This run uses the ASAP7 PDK with modified .lib files. The gates' delay, capacitance and power values were changed, so the results differ from those of the original ASAP7. The other PDK files (.lef, .gds, wire RC) are unchanged.

### src/rtl/cam_stream_arbiter.sv
// rtl/cam_stream_arbiter.sv - frame-synchronous 2:1 camera stream arbiter
//
// Shares one RAW pixel pipe between camera 0 and camera 1. The output source
// only changes while the owning camera is between frames, so the image pipe
// never sees a truncated frame. A switch is requested by software
// (sw_req_i/sw_sel_i) or raised automatically every frames_per_src_i frames.
//
// Ports
//   clk_i            pixel clock, all logic on the rising edge
//   reset            synchronous active-high reset
//   sw_req_i         1-cycle pulse: switch to source sw_sel_i
//   sw_sel_i         requested source, sampled with sw_req_i
//   auto_en_i        alternate sources every frames_per_src_i frames
//   frames_per_src_i frames per source in auto mode (0 behaves as 1)
//   cam0_*/cam1_*    frame valid, line valid and pixel of each camera
//   fv_o/lv_o/data_o forwarded stream, 1-cycle latency, data_o=0 when lv_o=0
//   active_src_o     source currently owning the output
//   busy_o           waiting for a source or a switch is pending
//   switch_done_o    1-cycle pulse when a source has been acquired
//   err_o            sticky: acquisition wait timed out

module cam_stream_arbiter #(
  parameter int DW          = 10,
  parameter int TIMEOUT_CYC = 1048576
) (
  input  logic          clk_i,
  input  logic          reset,
  input  logic          sw_req_i,
  input  logic          sw_sel_i,
  input  logic          auto_en_i,
  input  logic [7:0]    frames_per_src_i,
  input  logic          cam0_fv_i,
  input  logic          cam0_lv_i,
  input  logic [DW-1:0] cam0_data_i,
  input  logic          cam1_fv_i,
  input  logic          cam1_lv_i,
  input  logic [DW-1:0] cam1_data_i,
  output logic          fv_o,
  output logic          lv_o,
  output logic [DW-1:0] data_o,
  output logic          active_src_o,
  output logic          busy_o,
  output logic          switch_done_o,
  output logic          err_o
);

  localparam int              WCW       = $clog2(TIMEOUT_CYC);
  localparam logic [WCW-1:0]  WAIT_LAST = WCW'(TIMEOUT_CYC - 1);

  typedef enum logic {
    S_WAIT   = 1'b0,
    S_STREAM = 1'b1
  } state_t;

  state_t          state_q, state_d;
  logic            sel_q, sel_d;
  logic            target_q, target_d;
  logic            pending_q, pending_d;
  logic [7:0]      frame_cnt_q, frame_cnt_d;
  logic [WCW-1:0]  wait_cnt_q, wait_cnt_d;
  logic            fv_prev_q, fv_prev_d;
  logic            err_q, err_d;
  logic            fv_o_q, fv_o_d;
  logic            lv_o_q, lv_o_d;
  logic [DW-1:0]   data_o_q, data_o_d;
  logic            busy_q, busy_d;
  logic            done_q, done_d;

  // Selected-source view of the camera inputs.
  logic            cur_fv;
  logic            cur_lv;
  logic [DW-1:0]   cur_data;
  // In S_WAIT a request issued this cycle already decides which camera we
  // wait on, so an immediately idle camera is acquired without extra delay.
  logic            eff_target;
  logic            tgt_fv;
  logic [7:0]      fps_m1;
  logic            fv_fall;
  logic            auto_hit;
  logic            fwd_lv;

  always_comb begin
    cur_fv     = sel_q ? cam1_fv_i   : cam0_fv_i;
    cur_lv     = sel_q ? cam1_lv_i   : cam0_lv_i;
    cur_data   = sel_q ? cam1_data_i : cam0_data_i;
    eff_target = sw_req_i ? sw_sel_i : target_q;
    tgt_fv     = eff_target ? cam1_fv_i : cam0_fv_i;
    fps_m1     = (frames_per_src_i == 8'd0) ? 8'd0 : frames_per_src_i - 8'd1;
    fv_fall    = fv_prev_q & ~cur_fv;
    // >= rather than == so that lowering frames_per_src_i mid-run still
    // expires on the next frame instead of after a counter wrap.
    auto_hit   = auto_en_i & fv_fall & (frame_cnt_q >= fps_m1);
    fwd_lv     = cur_fv & cur_lv;
  end

  always_comb begin
    state_d     = state_q;
    sel_d       = sel_q;
    target_d    = target_q;
    pending_d   = pending_q;
    frame_cnt_d = frame_cnt_q;
    wait_cnt_d  = wait_cnt_q;
    fv_prev_d   = fv_prev_q;
    err_d       = err_q;
    fv_o_d      = 1'b0;
    lv_o_d      = 1'b0;
    data_o_d    = '0;
    done_d      = 1'b0;

    if (sw_req_i) begin
      err_d = 1'b0;
    end

    case (state_q)
      S_WAIT: begin
        target_d = eff_target;
        if (sw_req_i) begin
          wait_cnt_d = '0;
        end
        if (!tgt_fv) begin
          // Target is between frames: take it now; the first rising fv seen
          // from here on starts a complete frame.
          state_d     = S_STREAM;
          sel_d       = eff_target;
          frame_cnt_d = 8'd0;
          pending_d   = 1'b0;
          fv_prev_d   = 1'b0;
          wait_cnt_d  = '0;
          done_d      = 1'b1;
        end else if (!sw_req_i) begin
          if (wait_cnt_q == WAIT_LAST) begin
            err_d = 1'b1;
          end else begin
            wait_cnt_d = wait_cnt_q + WCW'(1);
          end
        end
      end

      S_STREAM: begin
        fv_o_d    = cur_fv;
        lv_o_d    = fwd_lv;
        data_o_d  = fwd_lv ? cur_data : '0;
        fv_prev_d = cur_fv;

        if (fv_fall) begin
          frame_cnt_d = (frame_cnt_q >= fps_m1) ? 8'd0 : frame_cnt_q + 8'd1;
        end

        // A software request in the same cycle as an auto expiry wins,
        // including a request that merely cancels.
        if (sw_req_i) begin
          if (sw_sel_i != sel_q) begin
            pending_d = 1'b1;
            target_d  = sw_sel_i;
          end else begin
            pending_d = 1'b0;
          end
        end else if (auto_hit) begin
          pending_d = 1'b1;
          target_d  = ~sel_q;
        end

        // Leave only while the current source is outside a frame; this cycle
        // is still forwarded (fv low), so nothing of the frame is lost.
        if (pending_d && !cur_fv) begin
          state_d     = S_WAIT;
          pending_d   = 1'b0;
          frame_cnt_d = 8'd0;
          wait_cnt_d  = '0;
        end
      end

      default: begin
        state_d = S_WAIT;
      end
    endcase

    busy_d = (state_d == S_WAIT) | pending_d;
  end

  always_ff @(posedge clk_i) begin
    if (reset) begin
      state_q     <= S_WAIT;
      sel_q       <= 1'b0;
      target_q    <= 1'b0;
      pending_q   <= 1'b0;
      frame_cnt_q <= 8'd0;
      wait_cnt_q  <= '0;
      fv_prev_q   <= 1'b0;
      err_q       <= 1'b0;
      fv_o_q      <= 1'b0;
      lv_o_q      <= 1'b0;
      data_o_q    <= '0;
      busy_q      <= 1'b1;
      done_q      <= 1'b0;
    end else begin
      state_q     <= state_d;
      sel_q       <= sel_d;
      target_q    <= target_d;
      pending_q   <= pending_d;
      frame_cnt_q <= frame_cnt_d;
      wait_cnt_q  <= wait_cnt_d;
      fv_prev_q   <= fv_prev_d;
      err_q       <= err_d;
      fv_o_q      <= fv_o_d;
      lv_o_q      <= lv_o_d;
      data_o_q    <= data_o_d;
      busy_q      <= busy_d;
      done_q      <= done_d;
    end
  end

  assign fv_o          = fv_o_q;
  assign lv_o          = lv_o_q;
  assign data_o        = data_o_q;
  assign active_src_o  = sel_q;
  assign busy_o        = busy_q;
  assign switch_done_o = done_q;
  assign err_o         = err_q;

endmodule

### config.mk
export PLATFORM = asap7
export DESIGN_NAME = cam_stream_arbiter
export DESIGN_NICKNAME = d
export VERILOG_FILES = /design/src/rtl/cam_stream_arbiter.sv
export SDC_FILE = /design/constraint.sdc
export NUM_CORES = 1
export LEC_CHECK = 0
export BUFFER_PORTS_ARGS = -buffer_cell BUFx2_ASAP7_75t_R
export CORE_ASPECT_RATIO = 1.1
export CORE_MARGIN = 1
export CORE_UTILIZATION = 53
export CORNER = TC
export CTS_BUF_LIST = BUFx4_ASAP7_75t_R
export DETAILED_ROUTE_END_ITERATION = 6
export PLACE_DENSITY = 0.89
export SLEW_MARGIN = 10
export SYNTH_ARGS = -nofsm -noshare
export SYNTH_HDL_FRONTEND = slang
export SYNTH_SLANG_ARGS = --single-unit
export TC_NLDM_LIB_FILES = /design/modified/asap7sc7p5t_AO_RVT_TT_nldm_211120.lib /design/modified/asap7sc7p5t_INVBUF_RVT_TT_nldm_220122.lib /design/modified/asap7sc7p5t_OA_RVT_TT_nldm_211120.lib /design/modified/asap7sc7p5t_SIMPLE_RVT_TT_nldm_211120.lib /design/modified/asap7sc7p5t_SEQ_RVT_TT_nldm_220123.lib
### constraint.sdc
# times in ps, capacitances in fF
create_clock -name clk_i -period 390 [get_ports clk_i]
set_clock_uncertainty 15 [all_clocks]
set_input_delay 39 -clock clk_i [delete_from_list [all_inputs] [get_ports clk_i]]
set_output_delay 39 -clock clk_i [all_outputs]
set_load 5 [all_outputs]
### asap7_excerpts/config.mk
# Some lines of asap7/config.mk
# The design's config.mk overrides what is set with ?=.
export DONT_USE_CELLS          = *x1p*_ASAP7* *xp*_ASAP7*
export DONT_USE_CELLS          += SDF* ICG*
export PLACE_DENSITY ?= 0.60
export MIN_ROUTING_LAYER       ?= M2
export MIN_CLK_ROUTING_LAYER   ?= M4
export MAX_ROUTING_LAYER       ?= M7
### asap7_excerpts/tech.lef
# Some lines of asap7/lef/asap7_tech_1x_201209.lef
LAYER M2
  TYPE ROUTING ;
  DIRECTION HORIZONTAL ;
  WIDTH 0.018 ;
  PITCH 0.045 0.036 ;
END M2
LAYER M3
  TYPE ROUTING ;
  DIRECTION VERTICAL ;
  PITCH 0.036 ;
  WIDTH 0.018 ;
END M3
LAYER M4
  TYPE ROUTING ;
  DIRECTION HORIZONTAL ;
  PITCH 0.048 ;
  WIDTH 0.024 ;
END M4
LAYER M5
  TYPE ROUTING ;
  DIRECTION VERTICAL ;
  PITCH 0.048 ;
  WIDTH 0.024 ;
END M5
LAYER M6
  TYPE ROUTING ;
  DIRECTION HORIZONTAL ;
  PITCH 0.064 ;
  WIDTH 0.032 ;
END M6
LAYER M7
  TYPE ROUTING ;
  DIRECTION VERTICAL ;
  PITCH 0.064 ;
  WIDTH 0.032 ;
  TYPE ROUTING ;
  DIRECTION VERTICAL ;
END M7
# Some lines of asap7/lef/asap7sc7p5t_28_R_1x_220121a.lef
SITE asap7sc7p5t
  CLASS CORE ;
  SIZE 0.054 BY 0.270 ;
END asap7sc7p5t
### asap7_excerpts/setRC.tcl
# Some lines of asap7/setRC.tcl
# Resistance in kohm and capacitance in fF, per um of wire. Final timing uses extracted values instead.
set_layer_rc -layer M2 -resistance 4.62311E-02 -capacitance 1.84542E-01
set_layer_rc -layer M3 -resistance 3.63251E-02 -capacitance 1.53955E-01
set_layer_rc -layer M4 -resistance 2.03083E-02 -capacitance 1.89434E-01
set_layer_rc -layer M5 -resistance 1.93005E-02 -capacitance 1.71593E-01
set_layer_rc -layer M6 -resistance 1.18619E-02 -capacitance 1.76146E-01
set_layer_rc -layer M7 -resistance 1.25311E-02 -capacitance 1.47030E-01
set_wire_rc -signal -resistance 3.23151E-02 -capacitance 1.73323E-01
set_wire_rc -clock -resistance 5.13971E-02 -capacitance 1.44549E-01
### asap7_excerpts/modified/cells.lib
/* modified .lib (not the original values) */
/* Excerpt of the modified library that the flow read. Cells: for some kinds of gate, the type with
   the most total area after synthesis of the first run. Some cells of the worst setup path after
   layout of the first run are included. Delay tables are given for some arcs of that path, cut to
   the rows and columns near its slews and loads. Further tables are examples, with their first few
   index points only. Units and nominal conditions, the same in each file, are given once. Other
   cells, attributes and tables are omitted. */
/* /design/modified/asap7sc7p5t_AO_RVT_TT_nldm_211120.lib (modified) */
library (asap7sc7p5t_AO_RVT_TT_nldm_211120) {
  delay_model : table_lookup;
  capacitive_load_unit (1,ff);
  leakage_power_unit : "1pW";
  time_unit : "1ps";
  voltage_unit : "1V";
  nom_voltage : 0.7;
  lu_table_template (delay_template_7x7_x1) {
    variable_1 : input_net_transition;
    variable_2 : total_output_net_capacitance;
  }
  power_lut_template (power_template_7x7_x1) {
    variable_1 : input_transition_time;
    variable_2 : total_output_net_capacitance;
  }
  cell (AO21x1_ASAP7_75t_R) {
    area : 0.08748;
    leakage_power () {
      value : 294.839;
    }
    pin (Y) {
      direction : output;
      function : "(A1 * A2) + (B)";
      max_capacitance : 46.08;
      timing () {
        related_pin : "A1";
        timing_sense : positive_unate;
        timing_type : combinational;
        cell_rise (delay_template_7x7_x1) {
          index_1 ("10, 20, 40, 80");
          index_2 ("0.72, 1.44, 2.88");
          values ( \
            "19.3824, 22.9479, 29.4241", \
            "21.6008, 25.17, 31.6593", \
            "25.0643, 28.6946, 35.2947", \
            "29.8837, 33.6228, 40.3255" \
          );
        }
      }
      internal_power () {
        related_pin : "B";
        when : "(!A1 * !A2)";
        rise_power (power_template_7x7_x1) {
          index_1 ("5, 10, 20");
          index_2 ("0.72, 1.44");
          values ( \
            "0.093997, 0.0977672", \
            "0.0901282, 0.0936854", \
            "0.0863375, 0.0893355" \
          );
        }
      }
    }
    pin (A1) {
      direction : input;
      capacitance : 0.650549;
      rise_capacitance : 0.650549;
      fall_capacitance : 0.64055;
    }
    pin (A2) {
      direction : input;
      capacitance : 0.666923;
      rise_capacitance : 0.666923;
      fall_capacitance : 0.666444;
    }
    pin (B) {
      direction : input;
      capacitance : 0.667762;
      rise_capacitance : 0.660477;
      fall_capacitance : 0.667762;
    }
  }
}
/* /design/modified/asap7sc7p5t_INVBUF_RVT_TT_nldm_220122.lib (modified) */
library (asap7sc7p5t_INVBUF_RVT_TT_nldm_211120) {
  lu_table_template (delay_template_7x7_x1) {
    variable_1 : input_net_transition;
    variable_2 : total_output_net_capacitance;
  }
  cell (BUFx2_ASAP7_75t_R) {
    area : 0.0729;
    leakage_power () {
      value : 309.687;
    }
    pin (Y) {
      direction : output;
      function : "A";
      max_capacitance : 92.16;
      timing () {
        related_pin : "A";
        timing_sense : positive_unate;
        timing_type : combinational;
        cell_rise (delay_template_7x7_x1) {
          index_1 ("5, 10");
          index_2 ("1.44, 2.88");
          values ( \
            "14.3968, 17.2155", \
            "15.9081, 18.6676" \
          );
        }
      }
    }
    pin (A) {
      direction : input;
      capacitance : 0.550307;
      rise_capacitance : 0.550307;
      fall_capacitance : 0.550257;
    }
  }
  cell (INVx1_ASAP7_75t_R) {
    area : 0.04374;
    leakage_power () {
      value : 74.6918;
    }
    pin (Y) {
      direction : output;
      function : "!A";
      max_capacitance : 46.08;
      timing () {
        related_pin : "A";
        timing_sense : negative_unate;
        timing_type : combinational;
        cell_rise (delay_template_7x7_x1) {
          index_1 ("5, 10, 20");
          index_2 ("0.72, 1.44");
          values ( \
            "5.38758, 7.67618", \
            "6.7855, 9.0604", \
            "9.0427, 11.9095" \
          );
        }
      }
    }
    pin (A) {
      direction : input;
      capacitance : 0.607529;
      rise_capacitance : 0.607529;
      fall_capacitance : 0.607254;
    }
  }
}
/* /design/modified/asap7sc7p5t_OA_RVT_TT_nldm_211120.lib (modified) */
library (asap7sc7p5t_OA_RVT_TT_nldm_211120) {
  lu_table_template (delay_template_7x7_x1) {
    variable_1 : input_net_transition;
    variable_2 : total_output_net_capacitance;
  }
  cell (OA21x2_ASAP7_75t_R) {
    area : 0.10206;
    leakage_power () {
      value : 343.196;
    }
    pin (Y) {
      direction : output;
      function : "(A1 * B) + (A2 * B)";
      max_capacitance : 92.16;
      timing () {
        related_pin : "A2";
        timing_sense : positive_unate;
        timing_type : combinational;
        cell_rise (delay_template_7x7_x1) {
          index_1 ("20, 40, 80, 160");
          index_2 ("1.44, 2.88, 5.76");
          values ( \
            "33.6092, 38.5771, 47.0912", \
            "40.8136, 45.8496, 54.4269", \
            "50.2793, 55.3537, 64", \
            "62.9777, 68.3344, 77.1477" \
          );
        }
      }
    }
    pin (A1) {
      direction : input;
      capacitance : 0.571325;
      rise_capacitance : 0.563559;
      fall_capacitance : 0.571325;
    }
    pin (A2) {
      direction : input;
      capacitance : 0.602438;
      rise_capacitance : 0.601442;
      fall_capacitance : 0.602438;
    }
    pin (B) {
      direction : input;
      capacitance : 0.589834;
      rise_capacitance : 0.589834;
      fall_capacitance : 0.582064;
    }
  }
  cell (OAI21x1_ASAP7_75t_R) {
    area : 0.11664;
    pin (Y) {
      direction : output;
      function : "(!A1 * !A2) + (!B)";
      max_capacitance : 46.08;
      timing () {
        related_pin : "A2";
        timing_sense : negative_unate;
        timing_type : combinational;
        cell_rise (delay_template_7x7_x1) {
          index_1 ("40, 80");
          index_2 ("0.72, 1.44, 2.88");
          values ( \
            "23.813, 28.6919, 37.3971", \
            "30.6932, 36.6494, 47.6011" \
          );
        }
      }
    }
    pin (A1) {
      direction : input;
      capacitance : 1.14577;
      rise_capacitance : 1.14577;
      fall_capacitance : 1.12996;
    }
    pin (A2) {
      direction : input;
      capacitance : 0.981072;
      rise_capacitance : 0.981072;
      fall_capacitance : 0.980995;
    }
    pin (B) {
      direction : input;
      capacitance : 1.28821;
      rise_capacitance : 1.28601;
      fall_capacitance : 1.28821;
    }
  }
}
/* /design/modified/asap7sc7p5t_SIMPLE_RVT_TT_nldm_211120.lib (modified) */
library (asap7sc7p5t_SIMPLE_RVT_TT_nldm_211120) {
  lu_table_template (delay_template_7x7_x1) {
    variable_1 : input_net_transition;
    variable_2 : total_output_net_capacitance;
  }
  power_lut_template (power_template_7x7_x1) {
    variable_1 : input_transition_time;
    variable_2 : total_output_net_capacitance;
  }
  cell (AND2x2_ASAP7_75t_R) {
    area : 0.08748;
    leakage_power () {
      value : 328.031;
    }
    pin (Y) {
      direction : output;
      function : "(A * B)";
      max_capacitance : 92.16;
      internal_power () {
        related_pin : "B";
        rise_power (power_template_7x7_x1) {
          index_1 ("5, 10");
          index_2 ("1.44, 2.88");
          values ( \
            "0.141829, 0.148249", \
            "0.139089, 0.14544" \
          );
        }
      }
    }
    pin (A) {
      direction : input;
      capacitance : 0.531659;
      rise_capacitance : 0.531659;
      fall_capacitance : 0.517113;
    }
    pin (B) {
      direction : input;
      capacitance : 0.578954;
      rise_capacitance : 0.578627;
      fall_capacitance : 0.578954;
    }
  }
  cell (AND4x1_ASAP7_75t_R) {
    area : 0.10206;
    pin (Y) {
      direction : output;
      function : "(A * B * C * D)";
      max_capacitance : 46.08;
      timing () {
        related_pin : "D";
        timing_sense : positive_unate;
        timing_type : combinational;
        cell_rise (delay_template_7x7_x1) {
          index_1 ("10, 20");
          index_2 ("0.72, 1.44, 2.88");
          values ( \
            "35.0714, 39.8554, 47.8836", \
            "36.8637, 41.6399, 49.6626" \
          );
        }
      }
    }
    pin (A) {
      direction : input;
      capacitance : 0.654082;
      rise_capacitance : 0.652809;
      fall_capacitance : 0.654082;
    }
    pin (B) {
      direction : input;
      capacitance : 0.607773;
      rise_capacitance : 0.607773;
      fall_capacitance : 0.595286;
    }
    pin (C) {
      direction : input;
      capacitance : 0.604234;
      rise_capacitance : 0.604234;
      fall_capacitance : 0.589699;
    }
    pin (D) {
      direction : input;
      capacitance : 0.624557;
      rise_capacitance : 0.624557;
      fall_capacitance : 0.610282;
    }
  }
  cell (MAJx2_ASAP7_75t_R) {
    area : 0.13122;
    leakage_power () {
      value : 336.256;
    }
    pin (Y) {
      direction : output;
      function : "(A * B) + (A * C) + (B * C)";
      max_capacitance : 92.16;
      timing () {
        related_pin : "A";
        timing_sense : positive_unate;
        timing_type : combinational;
        cell_rise (delay_template_7x7_x1) {
          index_1 ("5, 10");
          index_2 ("1.44, 2.88");
          values ( \
            "30.093, 35.4329", \
            "32.1414, 37.4707" \
          );
        }
      }
    }
    pin (A) {
      direction : input;
      capacitance : 0.741046;
      rise_capacitance : 0.740595;
      fall_capacitance : 0.741046;
    }
    pin (B) {
      direction : input;
      capacitance : 1.39836;
      rise_capacitance : 1.38727;
      fall_capacitance : 1.39836;
    }
    pin (C) {
      direction : input;
      capacitance : 1.18917;
      rise_capacitance : 1.18917;
      fall_capacitance : 1.18814;
    }
  }
  cell (NAND2x1_ASAP7_75t_R) {
    area : 0.08748;
    leakage_power () {
      value : 114.044;
    }
    pin (Y) {
      direction : output;
      function : "(!A) + (!B)";
      max_capacitance : 46.08;
      timing () {
        related_pin : "A";
        timing_sense : negative_unate;
        timing_type : combinational;
        cell_rise (delay_template_7x7_x1) {
          index_1 ("5, 10, 20");
          index_2 ("0.72, 1.44");
          values ( \
            "8.40545, 10.8065", \
            "9.79493, 12.2747", \
            "12.7581, 15.1911" \
          );
        }
      }
    }
    pin (A) {
      direction : input;
      capacitance : 1.19812;
      rise_capacitance : 1.19812;
      fall_capacitance : 1.1543;
    }
    pin (B) {
      direction : input;
      capacitance : 1.1983;
      rise_capacitance : 1.1965;
      fall_capacitance : 1.1983;
    }
  }
  cell (NOR2x1_ASAP7_75t_R) {
    area : 0.08748;
    leakage_power () {
      value : 132.942;
    }
    pin (Y) {
      direction : output;
      function : "(!A * !B)";
      max_capacitance : 46.08;
      timing () {
        related_pin : "A";
        timing_sense : negative_unate;
        timing_type : combinational;
        cell_rise (delay_template_7x7_x1) {
          index_1 ("5, 10, 20");
          index_2 ("0.72, 1.44, 2.88");
          values ( \
            "10.2557, 13.356, 19.4637", \
            "11.9173, 15.042, 21.1814", \
            "14.5553, 18.0323, 24.2046" \
          );
        }
      }
    }
    pin (A) {
      direction : input;
      capacitance : 1.28174;
      rise_capacitance : 1.23359;
      fall_capacitance : 1.28174;
    }
    pin (B) {
      direction : input;
      capacitance : 1.30199;
      rise_capacitance : 1.30199;
      fall_capacitance : 1.29883;
    }
  }
  cell (OR3x1_ASAP7_75t_R) {
    area : 0.08748;
    leakage_power () {
      value : 124.471;
    }
    pin (Y) {
      direction : output;
      function : "(A) + (B) + (C)";
      max_capacitance : 46.08;
      timing () {
        related_pin : "A";
        timing_sense : positive_unate;
        timing_type : combinational;
        cell_rise (delay_template_7x7_x1) {
          index_1 ("5, 10");
          index_2 ("0.72, 1.44");
          values ( \
            "10.2446, 12.601", \
            "11.5349, 13.8869" \
          );
        }
      }
    }
    pin (A) {
      direction : input;
      capacitance : 0.739386;
      rise_capacitance : 0.739386;
      fall_capacitance : 0.736765;
    }
    pin (B) {
      direction : input;
      capacitance : 0.691328;
      rise_capacitance : 0.677179;
      fall_capacitance : 0.691328;
    }
    pin (C) {
      direction : input;
      capacitance : 0.691685;
      rise_capacitance : 0.676216;
      fall_capacitance : 0.691685;
    }
  }
  cell (XNOR2x2_ASAP7_75t_R) {
    area : 0.16038;
    leakage_power () {
      value : 328.786;
    }
    pin (Y) {
      direction : output;
      function : "(A * B) + (!A * !B)";
      max_capacitance : 92.16;
      timing () {
        related_pin : "A";
        timing_sense : positive_unate;
        timing_type : combinational;
        when : "B";
        cell_rise (delay_template_7x7_x1) {
          index_1 ("5, 10, 20");
          index_2 ("1.44, 2.88, 5.76");
          values ( \
            "31.2817, 36.561, 45.6271", \
            "32.9311, 38.2096, 47.2776", \
            "36.1425, 41.4036, 50.4378" \
          );
        }
      }
    }
    pin (A) {
      direction : input;
      capacitance : 1.18664;
      rise_capacitance : 1.18144;
      fall_capacitance : 1.18664;
    }
    pin (B) {
      direction : input;
      capacitance : 1.14722;
      rise_capacitance : 1.14722;
      fall_capacitance : 1.01964;
    }
  }
}
/* /design/modified/asap7sc7p5t_SEQ_RVT_TT_nldm_220123.lib (modified) */
library (asap7sc7p5t_SEQ_RVT_TT_nldm_220123) {
  lu_table_template (delay_template_7x7) {
    variable_1 : input_net_transition;
    variable_2 : total_output_net_capacitance;
  }
  power_lut_template (passive_power_template_7x1) {
    variable_1 : input_transition_time;
  }
  cell (DFFHQNx1_ASAP7_75t_R) {
    area : 0.2916;
    leakage_power () {
      value : 466.366;
    }
    pin (QN) {
      direction : output;
      function : "IQN";
      max_capacitance : 46.08;
      timing () {
        related_pin : "CLK";
        timing_sense : non_unate;
        timing_type : rising_edge;
        cell_rise (delay_template_7x7) {
          index_1 ("20, 40");
          index_2 ("1.44, 2.88");
          values ( \
            "72.0717, 82.152", \
            "78.9335, 89.021" \
          );
        }
      }
    }
    pin (CLK) {
      direction : input;
      capacitance : 0.441504;
      rise_capacitance : 0.441254;
      fall_capacitance : 0.441504;
      internal_power () {
        when : "(!D * !QN)";
        fall_power (passive_power_template_7x1) {
          index_1 ("5, 10");
          values ( \
            "0.413163, 0.410692" \
          );
        }
      }
    }
    pin (D) {
      direction : input;
      capacitance : 0.519704;
      rise_capacitance : 0.519704;
      fall_capacitance : 0.516807;
    }
    ff (IQN,IQNN) {
      clocked_on : "CLK";
      next_state : "!D";
    }
  }
}
(results with the modified .lib)
## After elaboration in Yosys (flattened, before gate mapping)

Index checks and enable logic that the tools add are counted.

| word-level totals | value |
|---|---|
| register bits after elaboration | 48 |
| bits of input ports | 37 |
| output and inout bits | 16 |
| word-level logic and storage cells | 82 |

| cells by class | value |
|---|---|
| $add $sub $neg | 3 |
| magnitude comparators | 1 |
| eq/ne operators | 7 |
| multiplexer cells | 38 |
| bitwise operators | 11 |
| reductions and logical operators | 9 |

Operators by type and width:

| kind | number |
|---|---|
| $mux 20 | 5 |
| $mux 8 | 5 |
| $pmux 20 s2 | 1 |
| $mux 1 | 21 |
| $add 20x1->20 const B | 1 |
| $eq 20x20->1 const B | 1 |
| $pmux 8 s2 | 1 |
| $mux 10 | 1 |
| $add 8x1->8 const B | 1 |
| $ge 8x8->1 | 1 |
| $logic_not 8->1 | 1 |
| $pmux 1 s2 | 4 |
| $sub 8x1->8 const B | 1 |
| $ne 3x2->1 const B | 2 |
| $not 1->1 | 6 |
| $reduce_and 2->1 | 3 |
| $and 1x1->1 | 4 |
| $reduce_or 2->1 | 2 |
| $ne 3x1->1 const B | 1 |
| $reduce_or 3->1 | 1 |
| $ne 2x1->1 const B | 1 |
| $ne 2x2->1 const B | 1 |
| $logic_and 1x1->1 | 1 |
| $logic_not 1->1 | 1 |
| 2 further kinds | 2 |

## Depth between registers and ports, before layout

Gate-level depths: netlist of the first run.

| depth | value |
|---|---|
| depth after elaboration | 13 |
| gate-level depth with buffers | 9 |
| gate-level depth less buffers | 9 |

## Worst setup path after synthesis of the first run

OpenSTA, ideal clock, no wires.

| path | value |
|---|---|
| path kind | flip-flop to flip-flop |
| start point | register frame_cnt_q[0] |
| end point | register frame_cnt_q[7] |
| library setup time | 25.6 ps |
| data arrival time | 345.3 ps |
| data required time | 349.4 ps |
| slack | 4.1 ps |
| stages on the path, launching flop included | 9 |
| buffers on the path | 0 |
| period minus slack after synthesis | 385.9 ps |
| cell sequence | DFFHQNx1 > AO21x1 > AND4x1 > AOI211x1 > OAI21x1 > AO21x1 > AND4x2 > OA21x2 > AO21x1 |

| on the way | value |
|---|---|
| word-level cells in the longest chain between the ends | 8 |
| elaborated cells on any way between the ends | 13 |
| those cells by class | add/sub: 1; order compare: 1; eq/ne: 1; mux: 7; bitwise: 1; reduce/logical: 2 |

RTL lines:

| item | line | text |
|---|---|---|
| from (decl) | 59 | `logic [7:0] frame_cnt_q, frame_cnt_d;` |
| from (signal assigned) | 201 | `frame_cnt_q <= frame_cnt_d;` |
| $ge 8x8->1 | 92, 146 |  |
| $and 1x1->1 | 92 | `auto_hit = auto_en_i & fv_fall & (frame_cnt_q >= fps_m1);` |
| $mux 1 | 158 | `end else if (auto_hit) begin` |
| $mux 1 | 151 | `if (sw_req_i) begin` |
| $mux 1 | 114 | `case (state_q)` |
| $logic_and 1x1->1 | 165 | `if (pending_d && !cur_fv) begin` |
| $mux 8 / $ne 3x1->1 (equally long branches) | n/a |  |
| $pmux 8 s2 / $reduce_and 2->1 (equally long branches) | n/a |  |

Parallel ways exist; a longest one is shown, timed or not. The select of a mux whose other input is x is not followed.
A chain may end at the register's enable or synchronous reset.

## Final worst setup path of the first run

Ends and elaborated chain as after synthesis.

## Use of the excerpt's cells after synthesis of the first run

Cells by type:

| cell | number | area of all instances (sq um) |
|---|---|---|
| DFFHQNx1 | 48 | 13.997 |
| AND2x2 | 30 | 2.624 |
| AO21x1 | 30 | 2.624 |
| OR3x1 | 27 | 2.362 |
| OA21x2 | 22 | 2.245 |
| INVx1 | 41 | 1.793 |
| OAI21x1 | 15 | 1.750 |
| NOR2x1 | 19 | 1.662 |
| NAND2x1 | 11 | 0.962 |
| BUFx2 | 11 | 0.802 |
| XNOR2x2 | 3 | 0.481 |
| MAJx2 | 1 | 0.131 |
| AND4x1 | 1 | 0.102 |
| types not in the excerpt (24) | 70 | 8.296 |
| total | 329 | 39.833 |

## Cell delays on the worst setup path of the routed design of the first run

Extracted parasitics: loads include the wires, and delays are computed at the effective capacitance, not at the whole load.

| launch | value |
|---|---|
| path kind | flip-flop to flip-flop |
| clock arrival at the launching flip-flop | 47.2 ps |

Arc by arc:

| cell | pins | transitions | wire delay to the input (ps) | input transition (ps) | output load (fF) | cell delay (ps) | arrival at the output (ps) |
|---|---|---|---|---|---|---|---|
| DFFHQNx1 | CLK->QN | rise->rise | 0.0 | 21.6 | 2.45 | 79.6 | 126.7 |
| AO21x1 | A1->Y | rise->rise | 0.2 | 42.9 | 0.68 | 25.2 | 152.1 |
| AND4x1 | D->Y | rise->rise | 0.1 | 12.0 | 1.24 | 38.8 | 191.0 |
| AOI211x1 | A1->Y | rise->fall | 0.2 | 22.0 | 2.17 | 28.9 | 220.0 |
| OAI21x1 | A2->Y | fall->rise | 0.4 | 42.0 | 1.68 | 30.5 | 251.0 |
| AO21x1 | A1->Y | rise->rise | 0.1 | 37.4 | 2.13 | 31.3 | 282.4 |
| AND4x2 | B->Y | rise->rise | 0.1 | 25.6 | 5.54 | 57.8 | 340.3 |
| OA21x2 | A2->Y | rise->rise | 1.0 | 42.7 | 0.92 | 39.6 | 380.9 |
| AO21x1 | B->Y | rise->rise | 0.1 | 15.2 | 0.77 | 18.6 | 399.7 |

| end of the path | value |
|---|---|
| data arrival time | 399.7 ps |
| data required time | 411.0 ps |
| slack | 11.3 ps |

(results with the modified .lib)
==> impl_summary.log, run 1 <==
[metrics] minimum setup slack after placement: -24.25 ps
[metrics] class of the most critical setup path: reg -> reg
[metrics] count of final hold-check violations: 0
[metrics] post-layout net count: 452
[metrics] endpoint of the worst register-to-register path: frame_cnt_q[7]
[metrics] Critical Path Sink: frame_cnt_q[7]
[metrics] P_leak: 92.98 nW
[metrics] min cycle time layout: 378.7 ps
[metrics] clock group share of total power: 24.5%
[metrics] cell-internal power: 0.1700 mW
[metrics] total of flip-flops plus latches after synthesis: 48
[metrics] deepest level of the CTS H-tree: 2
[metrics] accumulated negative setup slack: 0 ps
[metrics] clock tree from TritonCTS: built
[metrics] Final period util: 97.10%
[metrics] Clk Latency, worst-skew pair: 48 ps
[metrics] hold slack final: 7.359 ps
[metrics] arrival time worst endpoint: 400 ps
[metrics] kind of cell adding the most delay to the critical path: compound AO/OA/AOI/OAI gates
[metrics] most common cell type on the critical path: AO21x1_ASAP7_75t_R
[metrics] slowest cell delay on critical path: 80 ps
[metrics] placed wire-length estimate after detailed placement: 646.1 µm
[metrics] number of clock buffers inserted by TritonCTS: 5
[metrics] Post-route DRC: 0
[metrics] post-layout instance area: 48.73 µm²
[metrics] overflow left after global routing: 0
[metrics] result of the run: completed
[metrics] Biggest register: wait_cnt_q
[metrics] gr usage total: 8.653%
[metrics] required time of the critical path: 411 ps
[metrics] PnR worst setup slack: 11.29 ps
[metrics] number of antenna repair diodes: 0
[metrics] Setup crit start: frame_cnt_q[0]
[metrics] power density over cell area: 5454 nW/µm²
[metrics] Final Routed Wirelength: 791 µm
[metrics] maximum resistive drop on vdd: 1998 µV
[metrics] maximum number of pins on one net before global-route repair: 15
[metrics] type of element launching the critical path: flop
[metrics] instance area after placement: 47.87 µm²
[metrics] Worst setup EP type: flop
[metrics] number of DRC markers in iteration 0: 34
[metrics] Final setup violation count: 0
[metrics] input/output buffers: 52
[metrics] Maximum Capacitance Violations: 0
[metrics] total power: 0.2657 mW
[metrics] transition time of the tightest slew-check pin: 87.11 ps
[metrics] Achievable Freq: 2.641 GHz
[metrics] largest fanout of any net on the critical path: 6
[metrics] DP Cell Count: 471
[metrics] area growth from synthesis to layout: 22.33%
[metrics] drt pass-1 iters: 3
[metrics] Worst path depth: 8
[metrics] number of cells in the finished layout apart from fillers: 481
[metrics] cells along the critical path: AO21x1 > AND4x1 > AOI211x1 > OAI21x1 > AO21x1 > AND4x2 > OA21x2 > AO21x1
[metrics] Die Area: 113.9 µm²
[metrics] launching point of the worst reg2reg path: frame_cnt_q[0]
[metrics] die span in y: 11.09 µm
[metrics] number of nets with antenna violations after routing: 0
[metrics] fraction of layout cells with a size suffix above 1: 42.41%
[metrics] setup repair after global routing missed its margin: no
[metrics] classification of the worst-slack hold path: in -> reg
[metrics] buffer depth of the longest clock path: 2
[metrics] number of cell instances on the worst register-to-register path: 8
[metrics] clock-pin slew reported for the worst setup and hold paths after clock tree synthesis: 22 ps
[metrics] Relative slew margins: 72.78%
[metrics] Post-Syn Area per Cell: 0.1211 µm²
[metrics] sequential fraction of the synthesis area: 35.14%
[metrics] Root Buffer Master: BUFx4_ASAP7_75t_R
[metrics] number of global-route vias before repair: 3228
[metrics] count of warnings emitted by yosys: 1
[metrics] number of flip-flops in the largest register: 20
[metrics] post-synthesis instance total: 329
[metrics] minimum setup slack among reg-to-reg paths: 11 ps
[metrics] number of buffers inserted for hold repair after clock tree synthesis: 0
[metrics] effective utilization at floorplan: 54.47%
[metrics] Seq pwr share: 42.6%
[metrics] post-synthesis async set-or-reset flop share: 0%
[metrics] CP max-delay cell: DFFHQNx1_ASAP7_75t_R
[metrics] Core Rows: 33
[metrics] Final GP Congestion: 0.5590
[metrics] Net Sw Power: 0.09565 mW
[metrics] Wirelength per Cell: 1.644 µm
[metrics] count of different cell masters after synthesis: 37
[metrics] Hold Crit Depth: 2
[metrics] total core area: 73.13 µm²
[metrics] count of pins on the block boundary: 53
[metrics] vias: 3216
[metrics] total count of max-transition violations in the final report: 0
[metrics] buffers plus inverters on the worst setup path: 0
[metrics] global-route wire length before repair: 1319 µm
[metrics] top flip-flop cell by instance count after synthesis: DFFHQNx1_ASAP7_75t_R
[metrics] Mapped Area: 39.83 µm²
[metrics] switching part of the total power: 36.00%
[metrics] number of nets produced by synthesis: 366
[metrics] clock tree sinks: 48
[metrics] horizontal die dimension: 10.27 µm
[metrics] fraction of power consumed by combinational cells: 33.0%
[metrics] routed via count divided by cell count: 6.686
[metrics] core utilization of the finished layout: 66.63%
## per-layer routing
layer | routed length (µm) | vias up | GRT usage (%)
M1 | - | 1304 | -
M2 | 251 | 1691 | 15.54
M5 | 36 | 0 | 2.800
M6 | 0 | 0 | 0
M4 | 53 | 52 | 2.298
M3 | 449 | 169 | 20.86
M7 | 0 | - | 0
## cell families (layout without fill, tap and decap cells)
logic type	Yosys count	in the layout	share of synthesized area, %
XOR/XNOR	4	4	1.611
buffers and inverters	53	139	6.735
flip-flops	48	48	35.14
AND/OR/NAND/NOR	126	126	29.47
adder cells (fa/ha/maj)	1	1	0.3294
AO/OA/AOI/OAI	97	97	26.72
## cells in the mapped netlist (2+ instances only)
library cell	instances	area, µm²
NOR2x1_ASAP7_75t_R	19	1.662
OR4x1_ASAP7_75t_R	8	0.8165
AOI221x1_ASAP7_75t_R	2	0.4082
XNOR2x2_ASAP7_75t_R	3	0.4811
OR5x1_ASAP7_75t_R	2	0.2333
OR2x2_ASAP7_75t_R	9	0.7873
OA211x2_ASAP7_75t_R	6	0.6998
AND2x2_ASAP7_75t_R	30	2.624
AO21x1_ASAP7_75t_R	30	2.624
OR3x1_ASAP7_75t_R	27	2.362
NAND2x1_ASAP7_75t_R	11	0.9623
AOI21x1_ASAP7_75t_R	8	0.9331
AND3x1_ASAP7_75t_R	11	0.9623
BUFx2_ASAP7_75t_R	11	0.8019
AOI211x1_ASAP7_75t_R	2	0.3499
AO32x1_ASAP7_75t_R	5	0.5832
OA21x2_ASAP7_75t_R	22	2.245
DFFHQNx1_ASAP7_75t_R	48	14.00
OAI21x1_ASAP7_75t_R	15	1.750
INVx1_ASAP7_75t_R	41	1.793
OAI22x1_ASAP7_75t_R	3	0.4374
## what timing repair did
item | 4_1_cts | 5_1_grt
endpoints found under the setup margin | 0 | 5
endpoints found under the hold margin | 0 | 0
gates resized for setup | 0 | 0
setup buffers | 0 | 3
## cell usage in the layout (no fill, tap or decap), types with 6 or more instances in the layout
cell	Yosys	final
NAND2x1_ASAP7_75t_R	11	11
BUFx2_ASAP7_75t_R	11	52
AOI21x1_ASAP7_75t_R	8	8
OAI21x1_ASAP7_75t_R	15	15
OA21x2_ASAP7_75t_R	22	22
OR4x1_ASAP7_75t_R	8	8
AO21x1_ASAP7_75t_R	30	30
AND3x1_ASAP7_75t_R	11	11
DFFHQNx1_ASAP7_75t_R	48	48
AND2x2_ASAP7_75t_R	30	30
INVx1_ASAP7_75t_R	41	43
OR2x2_ASAP7_75t_R	9	9
OA211x2_ASAP7_75t_R	6	6
NOR2x1_ASAP7_75t_R	19	19
OR3x1_ASAP7_75t_R	27	27
BUFx3_ASAP7_75t_R	1	38
## how the worst min path moves through the flow
stage	startpoint	end
2_1_floorplan	cam1_data_i[0]	data_o[0]
3_3_place_gp	wait_cnt_q[9]	wait_cnt_q[9]
3_5_place_dp	wait_cnt_q[9]	wait_cnt_q[9]
4_1_cts	reset	wait_cnt_q[15]
5_1_grt	reset	wait_cnt_q[15]
6_report	reset	wait_cnt_q[12]
## cell type report
class / instances / area [µm²]
fillers: 363 / 24.41
multi-input cells: 228 / 23.15
well taps: 66 / 1.925
repair buffers: 91 / 7.261
clock buffers: 5 / 0.5103
clock inverters: 2 / 0.08748
inverters: 41 / 1.793
flip-flops and latches: 48 / 14.00
## power by group through the flow
stage	Clock (mW)	Combinational [mW]	Sequential, mW
floorplan	0	0.0621	0.117
global placement	0	0.0840	0.118
detailed placement	0	0.0857	0.118
CTS	0.0645	0.0859	0.114
global route	0.0682	0.0912	0.113
finish	0.0650	0.0876	0.113
No activity file was read; power rests on OpenSTA's default activity.
==> run 2: changes to the inputs <==
--- a/config.mk
+++ b/config.mk
@@ -7,7 +7,7 @@
 export LEC_CHECK = 0
 export BUFFER_PORTS_ARGS = -buffer_cell BUFx2_ASAP7_75t_R
 export CORE_ASPECT_RATIO = 1.1
-export CORE_MARGIN = 1
+export CORE_MARGIN = 1.5
 export CORE_UTILIZATION = 53
 export CORNER = TC
 export CTS_BUF_LIST = BUFx4_ASAP7_75t_R
(results with the modified .lib)
==> impl_summary.log, run 2 (synthesized netlist as in run 1, its figures left out) <==
[metrics] number of buffers inserted for hold repair after clock tree synthesis: 0 (unchanged)
[metrics] count of pins on the block boundary: 53 (unchanged)
[metrics] clock tree sinks: 48 (unchanged)
[metrics] transition time of the tightest slew-check pin: 88.49 ps (+1.375 ps)
[metrics] horizontal die dimension: 11.27 µm (+9.7%)
[metrics] top routing layer in use: M5
[metrics] cts repair resizes: 0 (unchanged)
[metrics] Die Area: 136.2 µm² (+20%)
[metrics] P_leak: 93.28 nW (+0.33%)
[metrics] final-layout fill cell count: 356 (-1.9%)
[metrics] global-route wire length before repair: 1319 µm (unchanged)
[metrics] cells along the critical path: AO21x1 > AND4x1 > AOI211x1 > OAI21x1 > AO21x1 > AND4x2 > AND3x1 > AO21x1
[metrics] buffers plus inverters on the worst setup path: 0 (unchanged)
[metrics] largest fanout of any net on the critical path: 6 (unchanged)
[metrics] fraction of layout cells with a size suffix above 1: 42.69% (+0.28 points)
[metrics] arrival time worst endpoint: 397 ps (-2 ps)
[metrics] type of element launching the critical path: flop
[metrics] Clk Latency, worst-skew pair: 48 ps (about the same)
[metrics] maximum number of pins on one net before global-route repair: 15 (unchanged)
[metrics] Achievable Freq: 2.662 GHz (+0.80%)
[metrics] power density over cell area: 5497 nW/µm² (+0.80%)
[metrics] number of global-route vias before repair: 3138 (-2.8%)
[metrics] commonest non-fill, non-tap cell in the layout: BUFx2_ASAP7_75t_R
[metrics] DR WL M3: 427 µm (-4.9%)
[metrics] class of the most critical setup path: reg -> reg
[metrics] overflow left after global routing: 0 (unchanged)
[metrics] number of clock buffers inserted by TritonCTS: 5 (unchanged)
[metrics] slowest cell delay on critical path: 79 ps (about the same)
[metrics] Wirelength per Cell: 1.623 µm (-1.3%)
[metrics] CP max-delay cell: DFFHQNx1_ASAP7_75t_R
[metrics] result of the run: completed
[metrics] Core Rows: 33 (unchanged)
[metrics] count of final hold-check violations: 0 (unchanged)
[metrics] minimum setup slack after placement: -19.67 ps (+4.576 ps)
[metrics] number of antenna repair diodes: 0 (unchanged)
[metrics] area growth from synthesis to layout: 22.73%
[metrics] placed wire-length estimate after detailed placement: 655.5 µm (+1.5%)
[metrics] maximum resistive drop on vdd: 2176 µV (+8.9%)
[metrics] number of cell instances on the worst register-to-register path: 8 (unchanged)
[metrics] number of nets with antenna violations after routing: 0 (unchanged)
[metrics] most frequent cells in the layout: BUFx2_ASAP7_75t_R, DFFHQNx1_ASAP7_75t_R, INVx1_ASAP7_75t_R
[metrics] Final setup violation count: 0 (unchanged)
[metrics] Maximum Capacitance Violations: 0 (unchanged)
[metrics] gr usage total: 7.205% (-1.4 points)
[metrics] PnR worst setup slack: 14.29 ps (+2.997 ps)
[metrics] vias: 3145 (-2.2%)
[metrics] setup repair after global routing missed its margin: no
[metrics] kind of cell adding the most delay to the critical path: simple AND/OR/NAND/NOR gates
[metrics] Hold Crit Depth: 2 (unchanged)
[metrics] hold slack final: 8.491 ps (+1.132 ps)
[metrics] min cycle time layout: 375.7 ps (-2.997 ps)
[metrics] Post-route DRC: 0 (unchanged)
[metrics] routed via count divided by cell count: 6.511 (-2.6%)
[metrics] clock tree from TritonCTS: built
[metrics] input/output buffers: 52 (unchanged)
[metrics] Final GP Congestion: 0.5656 (+1.2%)
[metrics] buffer depth of the longest clock path: 2 (unchanged)
[metrics] Worst path depth: 8 (unchanged)
[metrics] clock-pin slew reported for the worst setup and hold paths after clock tree synthesis: 22 ps (about the same)
[metrics] Worst setup EP type: flop
[metrics] total core area: 73.13 µm² (unchanged)
[metrics] classification of the worst-slack hold path: in -> reg
[metrics] required time of the critical path: 412 ps (about the same)
[metrics] die span in y: 12.09 µm (+9.0%)
[metrics] post-layout net count: 453 (+0.22%)
[metrics] Root Buffer Master: BUFx4_ASAP7_75t_R
[metrics] most common cell type on the critical path: AO21x1_ASAP7_75t_R
[metrics] Biggest register: wait_cnt_q
[metrics] M4 WL post-DR: 62 µm (+17%)
[metrics] Relative slew margins: 72.35% (-0.43 points)
[metrics] drt pass-1 iters: 4 (+1)
[metrics] core utilization of the finished layout: 66.85% (+0.22 points)
[metrics] Final period util: 96.34% (-0.77 points)
[metrics] number of DRC markers in iteration 0: 84 (+150%)
[metrics] total count of max-transition violations in the final report: 0 (unchanged)
[metrics] number of flip-flops in the largest register: 20 (unchanged)
[metrics] M2 Wirelength: 251 µm (unchanged)
[metrics] Final Routed Wirelength: 784 µm (-0.88%)
[metrics] deepest level of the CTS H-tree: 2 (unchanged)
[metrics] effective utilization at floorplan: 54.47% (unchanged)
[run 2: cell types whose count changed in the layout (fill, tap and decap cells not counted), sizes merged]
cell / delta
BUF: +1
INV: +1
[run 2: final timing paths]
path                     to            from  slack [ps]
min          wait_cnt_q[15]           reset           8
max reg2reg  frame_cnt_q[5]  frame_cnt_q[0]          14
min reg2reg   wait_cnt_q[9]   wait_cnt_q[9]          58
max          frame_cnt_q[5]  frame_cnt_q[0]          14
[run 2: layout make-up]
class | count | area (µm²) | share of cell area (%)
clock buffers | 5 | 0.5103 | 1.044
multi-input cells | 228 | 23.15 | 47.36
well taps | 66 | 1.925 | 3.937
flip-flops and latches | 48 | 14.00 | 28.63
clock inverters | 3 | 0.1604 | 0.3281
repair buffers | 92 | 7.348 | 15.03
inverters | 41 | 1.793 | 3.668
[run 2: per-layer routing]
| metal | global-route usage, % | vias to the layer above |
|---|---|---|
| M2 | 13.41 | 1607 |
| M6 | 0 | 0 |
| M5 | 2.506 | 0 |
| M1 | - | 1307 |
| M7 | 0 | - |
| M3 | 16.44 | 178 |
| M4 | 2.243 | 53 |
[run 2: repair_timing]
item / 4_1_cts / 5_1_grt
setup endpoints to repair: 0 / 3
setup buffers: 0 / 0
hold endpoints to repair: 0 / 0
[run 2: report_power, final]
| group | total, mW | switching [mW] | leakage [nW] | internal, mW |
|---|---|---|---|---|
| sequential | 0.113 | 0.00357 | 21.4 | 0.110 |
| combinational | 0.0876 | 0.0495 | 70.3 | 0.0380 |
| clock | 0.0679 | 0.0442 | 1.54 | 0.0237 |
| total | 0.269 | 0.0973 | 93.3 | 0.171 |
[run 2: stage by stage]
step	power, mW	setup TNS [ps]	cell area [µm²]	instances
detailed placement	0.2052	-124.0	48.22	475
global route	0.2776	0	48.89	483
finish	0.2687	0	48.89	483
CTS	0.2691	0	48.89	483
global placement	0.2040	-50.25	48.22	475
floorplan	0.1790	0	39.83	329
==> run 3: changes to the inputs <==
--- a/config.mk
+++ b/config.mk
@@ -5,10 +5,11 @@
 export SDC_FILE = /design/constraint.sdc
 export NUM_CORES = 1
 export LEC_CHECK = 0
+export ABC_AREA = 1
 export BUFFER_PORTS_ARGS = -buffer_cell BUFx2_ASAP7_75t_R
 export CORE_ASPECT_RATIO = 1.1
 export CORE_MARGIN = 1.5
-export CORE_UTILIZATION = 53
+export CORE_UTILIZATION = 54
 export CORNER = TC
 export CTS_BUF_LIST = BUFx4_ASAP7_75t_R
 export DETAILED_ROUTE_END_ITERATION = 6
(results with the modified .lib)
==> impl_summary.log, run 3 <==
[metrics] cell types occupying the most area after synthesis: DFFHQNx1_ASAP7_75t_R, NAND2x1_ASAP7_75t_R, NAND3x1_ASAP7_75t_R
[metrics] count of final hold-check violations: 0 (unchanged)
[metrics] post-synthesis async set-or-reset flop share: 0% (unchanged)
[metrics] Wirelength per Cell: 1.545 µm (-4.8%)
[metrics] result of the run: completed
[metrics] area share of fa/ha/maj cells after synthesis: 0% (-0.33 points)
[metrics] count of different cell masters after synthesis: 26 (-30%)
[metrics] Final period util: 91.59% (-4.7 points)
[metrics] vias: 3583 (+14%)
[metrics] effective utilization at floorplan: 55.87% (+1.4 points)
[metrics] number of antenna repair diodes: 0 (unchanged)
[metrics] number of cells in the finished layout apart from fillers: 578 (+20%)
[metrics] transition time of the tightest slew-check pin: 95.43 ps (+6.947 ps)
[metrics] overflow left after global routing: 0 (unchanged)
[metrics] hold slack final: 0.1099 ps (-8.381 ps)
[metrics] clock tree from TritonCTS: built
[metrics] input/output buffers: 52 (unchanged)
[metrics] Post-route DRC: 0 (unchanged)
[metrics] commonest non-fill, non-tap cell in the layout: NAND2x1_ASAP7_75t_R
[metrics] final-layout fill cell count: 431 (+21%)
[metrics] classification of the worst-slack hold path: in -> reg
[metrics] count of pins on the block boundary: 53 (unchanged)
[metrics] Maximum Capacitance Violations: 0 (unchanged)
[metrics] deepest level of the CTS H-tree: 2 (unchanged)
[metrics] slowest cell delay on critical path: 83 ps (+4 ps)
[metrics] CP max-delay cell: DFFHQNx1_ASAP7_75t_R
[metrics] kind of cell adding the most delay to the critical path: simple AND/OR/NAND/NOR gates
[metrics] area growth from synthesis to layout: 16.40%
[metrics] global-route wire length before repair: 1516 µm (+15%)
[metrics] cell type with the largest total area after synthesis: DFFHQNx1_ASAP7_75t_R
[metrics] Mapped Area: 48.97 µm² (+23%)
[metrics] accumulated negative setup slack: 0 ps (unchanged)
[metrics] number of nets with antenna violations after routing: 0 (unchanged)
[metrics] post-synthesis instance total: 430 (+31%)
[metrics] cells along the critical path: OR3x1 > OR4x1 > OR3x1 > OR4x1 > NAND2x1 > INVx1 > NAND2x1 > NAND2x1 > AO21x1 > AOI21x1
[metrics] count leader, synth: NAND2x1_ASAP7_75t_R
[metrics] total count of max-transition violations in the final report: 0 (unchanged)
[metrics] setup fix buffers added after clock tree synthesis: 0 (unchanged)
[metrics] Clk Latency, worst-skew pair: 48 ps (about the same)
[metrics] type of element launching the critical path: flop
[metrics] clock-pin slew reported for the worst setup and hold paths after clock tree synthesis: 22 ps (about the same)
[metrics] required time of the critical path: 406 ps (-6 ps)
[metrics] clock tree sinks: 48 (unchanged)
[metrics] Post-Syn Area per Cell: 0.1139 µm² (-5.9%)
[metrics] number of nets produced by synthesis: 467 (+28%)
[metrics] die span in y: 12.99 µm (+7.4%)
[metrics] PnR worst setup slack: 32.80 ps (+18.50 ps)
[metrics] dominant combinational cell family by area after synthesis: simple AND/OR/NAND/NOR gates
[metrics] Worst setup EP type: flop
[metrics] Final Routed Wirelength: 893 µm (+14%)
[metrics] placed wire-length estimate after detailed placement: 733.9 µm (+12%)
[metrics] Die Area: 156.9 µm² (+15%)
[metrics] routed via count divided by cell count: 6.199 (-4.8%)
[metrics] P_leak: 88.23 nW (-5.4%)
[metrics] arrival time worst endpoint: 373 ps (-25 ps)
[metrics] most common library cells after synthesis: NAND2x1_ASAP7_75t_R, INVx1_ASAP7_75t_R, DFFHQNx1_ASAP7_75t_R
[metrics] largest fanout of any net on the critical path: 6 (unchanged)
[metrics] sequential fraction of the synthesis area: 28.58% (-6.6 points)
[metrics] setup repair after global routing missed its margin: no
[metrics] class of the most critical setup path: reg -> reg
[metrics] drt pass-1 iters: 3 (-1)
[metrics] maximum resistive drop on vdd: 1819 µV (-16%)
[metrics] min cycle time layout: 357.2 ps (-18.50 ps)
[metrics] Biggest register: wait_cnt_q
[metrics] fraction of layout cells with a size suffix above 1: 28.26% (-14 points)
[metrics] fraction of synthesized cell area taken by the top area cell type: 28.58% (-6.6 points)
[metrics] Final GP Congestion: 0.5249 (-7.2%)
[metrics] Relative slew margins: 70.18% (-2.2 points)
[metrics] total of flip-flops plus latches after synthesis: 48 (unchanged)
[metrics] horizontal die dimension: 12.08 µm (+7.2%)
[metrics] number of global-route vias before repair: 3583 (+14%)
[metrics] minimum setup slack after placement: 17.93 ps (+37.60 ps)
[metrics] xor-xnor portion of the synthesized cell area: 1.310% (-0.30 points)
[metrics] post-layout net count: 542 (+20%)
[metrics] Final setup violation count: 0 (unchanged)
[metrics] maximum number of pins on one net before global-route repair: 23 (+8)
[metrics] DP Cell Count: 561 (+18%)
[metrics] top flip-flop cell by instance count after synthesis: DFFHQNx1_ASAP7_75t_R
[metrics] number of clock buffers inserted by TritonCTS: 5 (unchanged)
[metrics] total core area: 87.66 µm² (+20%)
[metrics] number of DRC markers in iteration 0: 53 (-37%)
[metrics] most frequent cells in the layout: NAND2x1_ASAP7_75t_R, INVx1_ASAP7_75t_R, BUFx2_ASAP7_75t_R
[metrics] Achievable Freq: 2.800 GHz (+5.2%)
[metrics] most common cell type on the critical path: NAND2x1_ASAP7_75t_R
[metrics] buffer depth of the longest clock path: 2 (unchanged)
[metrics] buffers plus inverters on the worst setup path: 1 (+1)
[metrics] number of flip-flops in the largest register: 20 (unchanged)
[metrics] Core Rows: 36 (+9.1%)
[metrics] power density over cell area: 5383 nW/µm² (-2.1%)
[metrics] share of the synthesized area in compound gates (AO/OA/AOI/OAI): 15.12% (-12 points)
[metrics] gr usage total: 7.054% (-0.15 points)
[metrics] count of warnings emitted by yosys: 1 (unchanged)
[metrics] share of synthesized cell area in and, or, nand and nor gates: 45.46% (+16 points)
[metrics] Root Buffer Master: BUFx4_ASAP7_75t_R
[run 3: cells by family (layout without fill, tap and decap cells)]
kind of cell | Yosys count | in the layout
AND/OR/NAND/NOR | 214 | 214
XOR/XNOR | 4 | 4
buffers and inverters | 96 | 172
AO/OA/AOI/OAI | 68 | 68
flip-flops | 48 | 48
[run 3: layer usage]
layer  wire length, µm  track usage (%)  part of all wire, %  up-vias
M5                  58            2.375                  6.5        0
M7                   0                0                    0        -
M6                   0                0                    0        0
M3                 487            16.18                   55      156
M1                   -                -                    -     1493
M2                 288            13.86                   32     1878
M4                  60            1.527                  6.7       56
[run 3: where the power goes]
| group | switching (mW) | internal [mW] |
|---|---|---|
| clock | 0.0441 | 0.0235 |
| sequential | 0.00470 | 0.112 |
| combinational | 0.0839 | 0.0388 |
[run 3: path summary, 6_finish.rpt]
path | from | endpoint | slack, ps | cells after the start
worst max-delay path | wait_cnt_q[4] | wait_cnt_q[5] | 33 | 10
worst min-delay path | cam0_data_i[6] | data_o[6] | 0.1 | 4
worst min register to register | wait_cnt_q[19] | wait_cnt_q[19] | 57 | 1
worst max register to register | wait_cnt_q[4] | wait_cnt_q[5] | 33 | 10
[run 3: final cells by class]
type	instances	area, µm²	area share [%]
timing repair buffer	82	6.284	11.02
clock inverter	3	0.1604	0.2813
tap	72	2.100	3.683
sequential	48	14.00	24.55
clock buffer	5	0.5103	0.8951
multi-input combinational	286	30.31	53.17
inverter	82	3.645	6.394
[run 3: worst register-to-register path, delay by kind of cell (launching register included)]
kind | cells | stage delay [ps]
DFF | 1 | 83
AOI/OAI and AO/OA | 2 | 40
and+or+nand+nor | 7 | 185
buffers and inverters | 1 | 17
[run 3: per-stage QoR]
stage	cell area, µm²	utilization [%]	power [mW]
3_5_place_dp	55.68	63.52	0.2418
6_report	57.01	65.04	0.3069
3_3_place_gp	55.68	63.52	0.2398
2_1_floorplan	48.97	-	0.2169
4_1_cts	56.86	64.87	0.3070
5_1_grt	57.01	65.04	0.3163
[run 3: repair_timing]
| item | in CTS | in global routing |
|---|---|---|
| resized for setup | 0 | 0 |
| hold endpoints to repair | 7 | 2 |
| endpoints found under the setup margin | 0 | 0 |
| hold buffers | 7 | 2 |
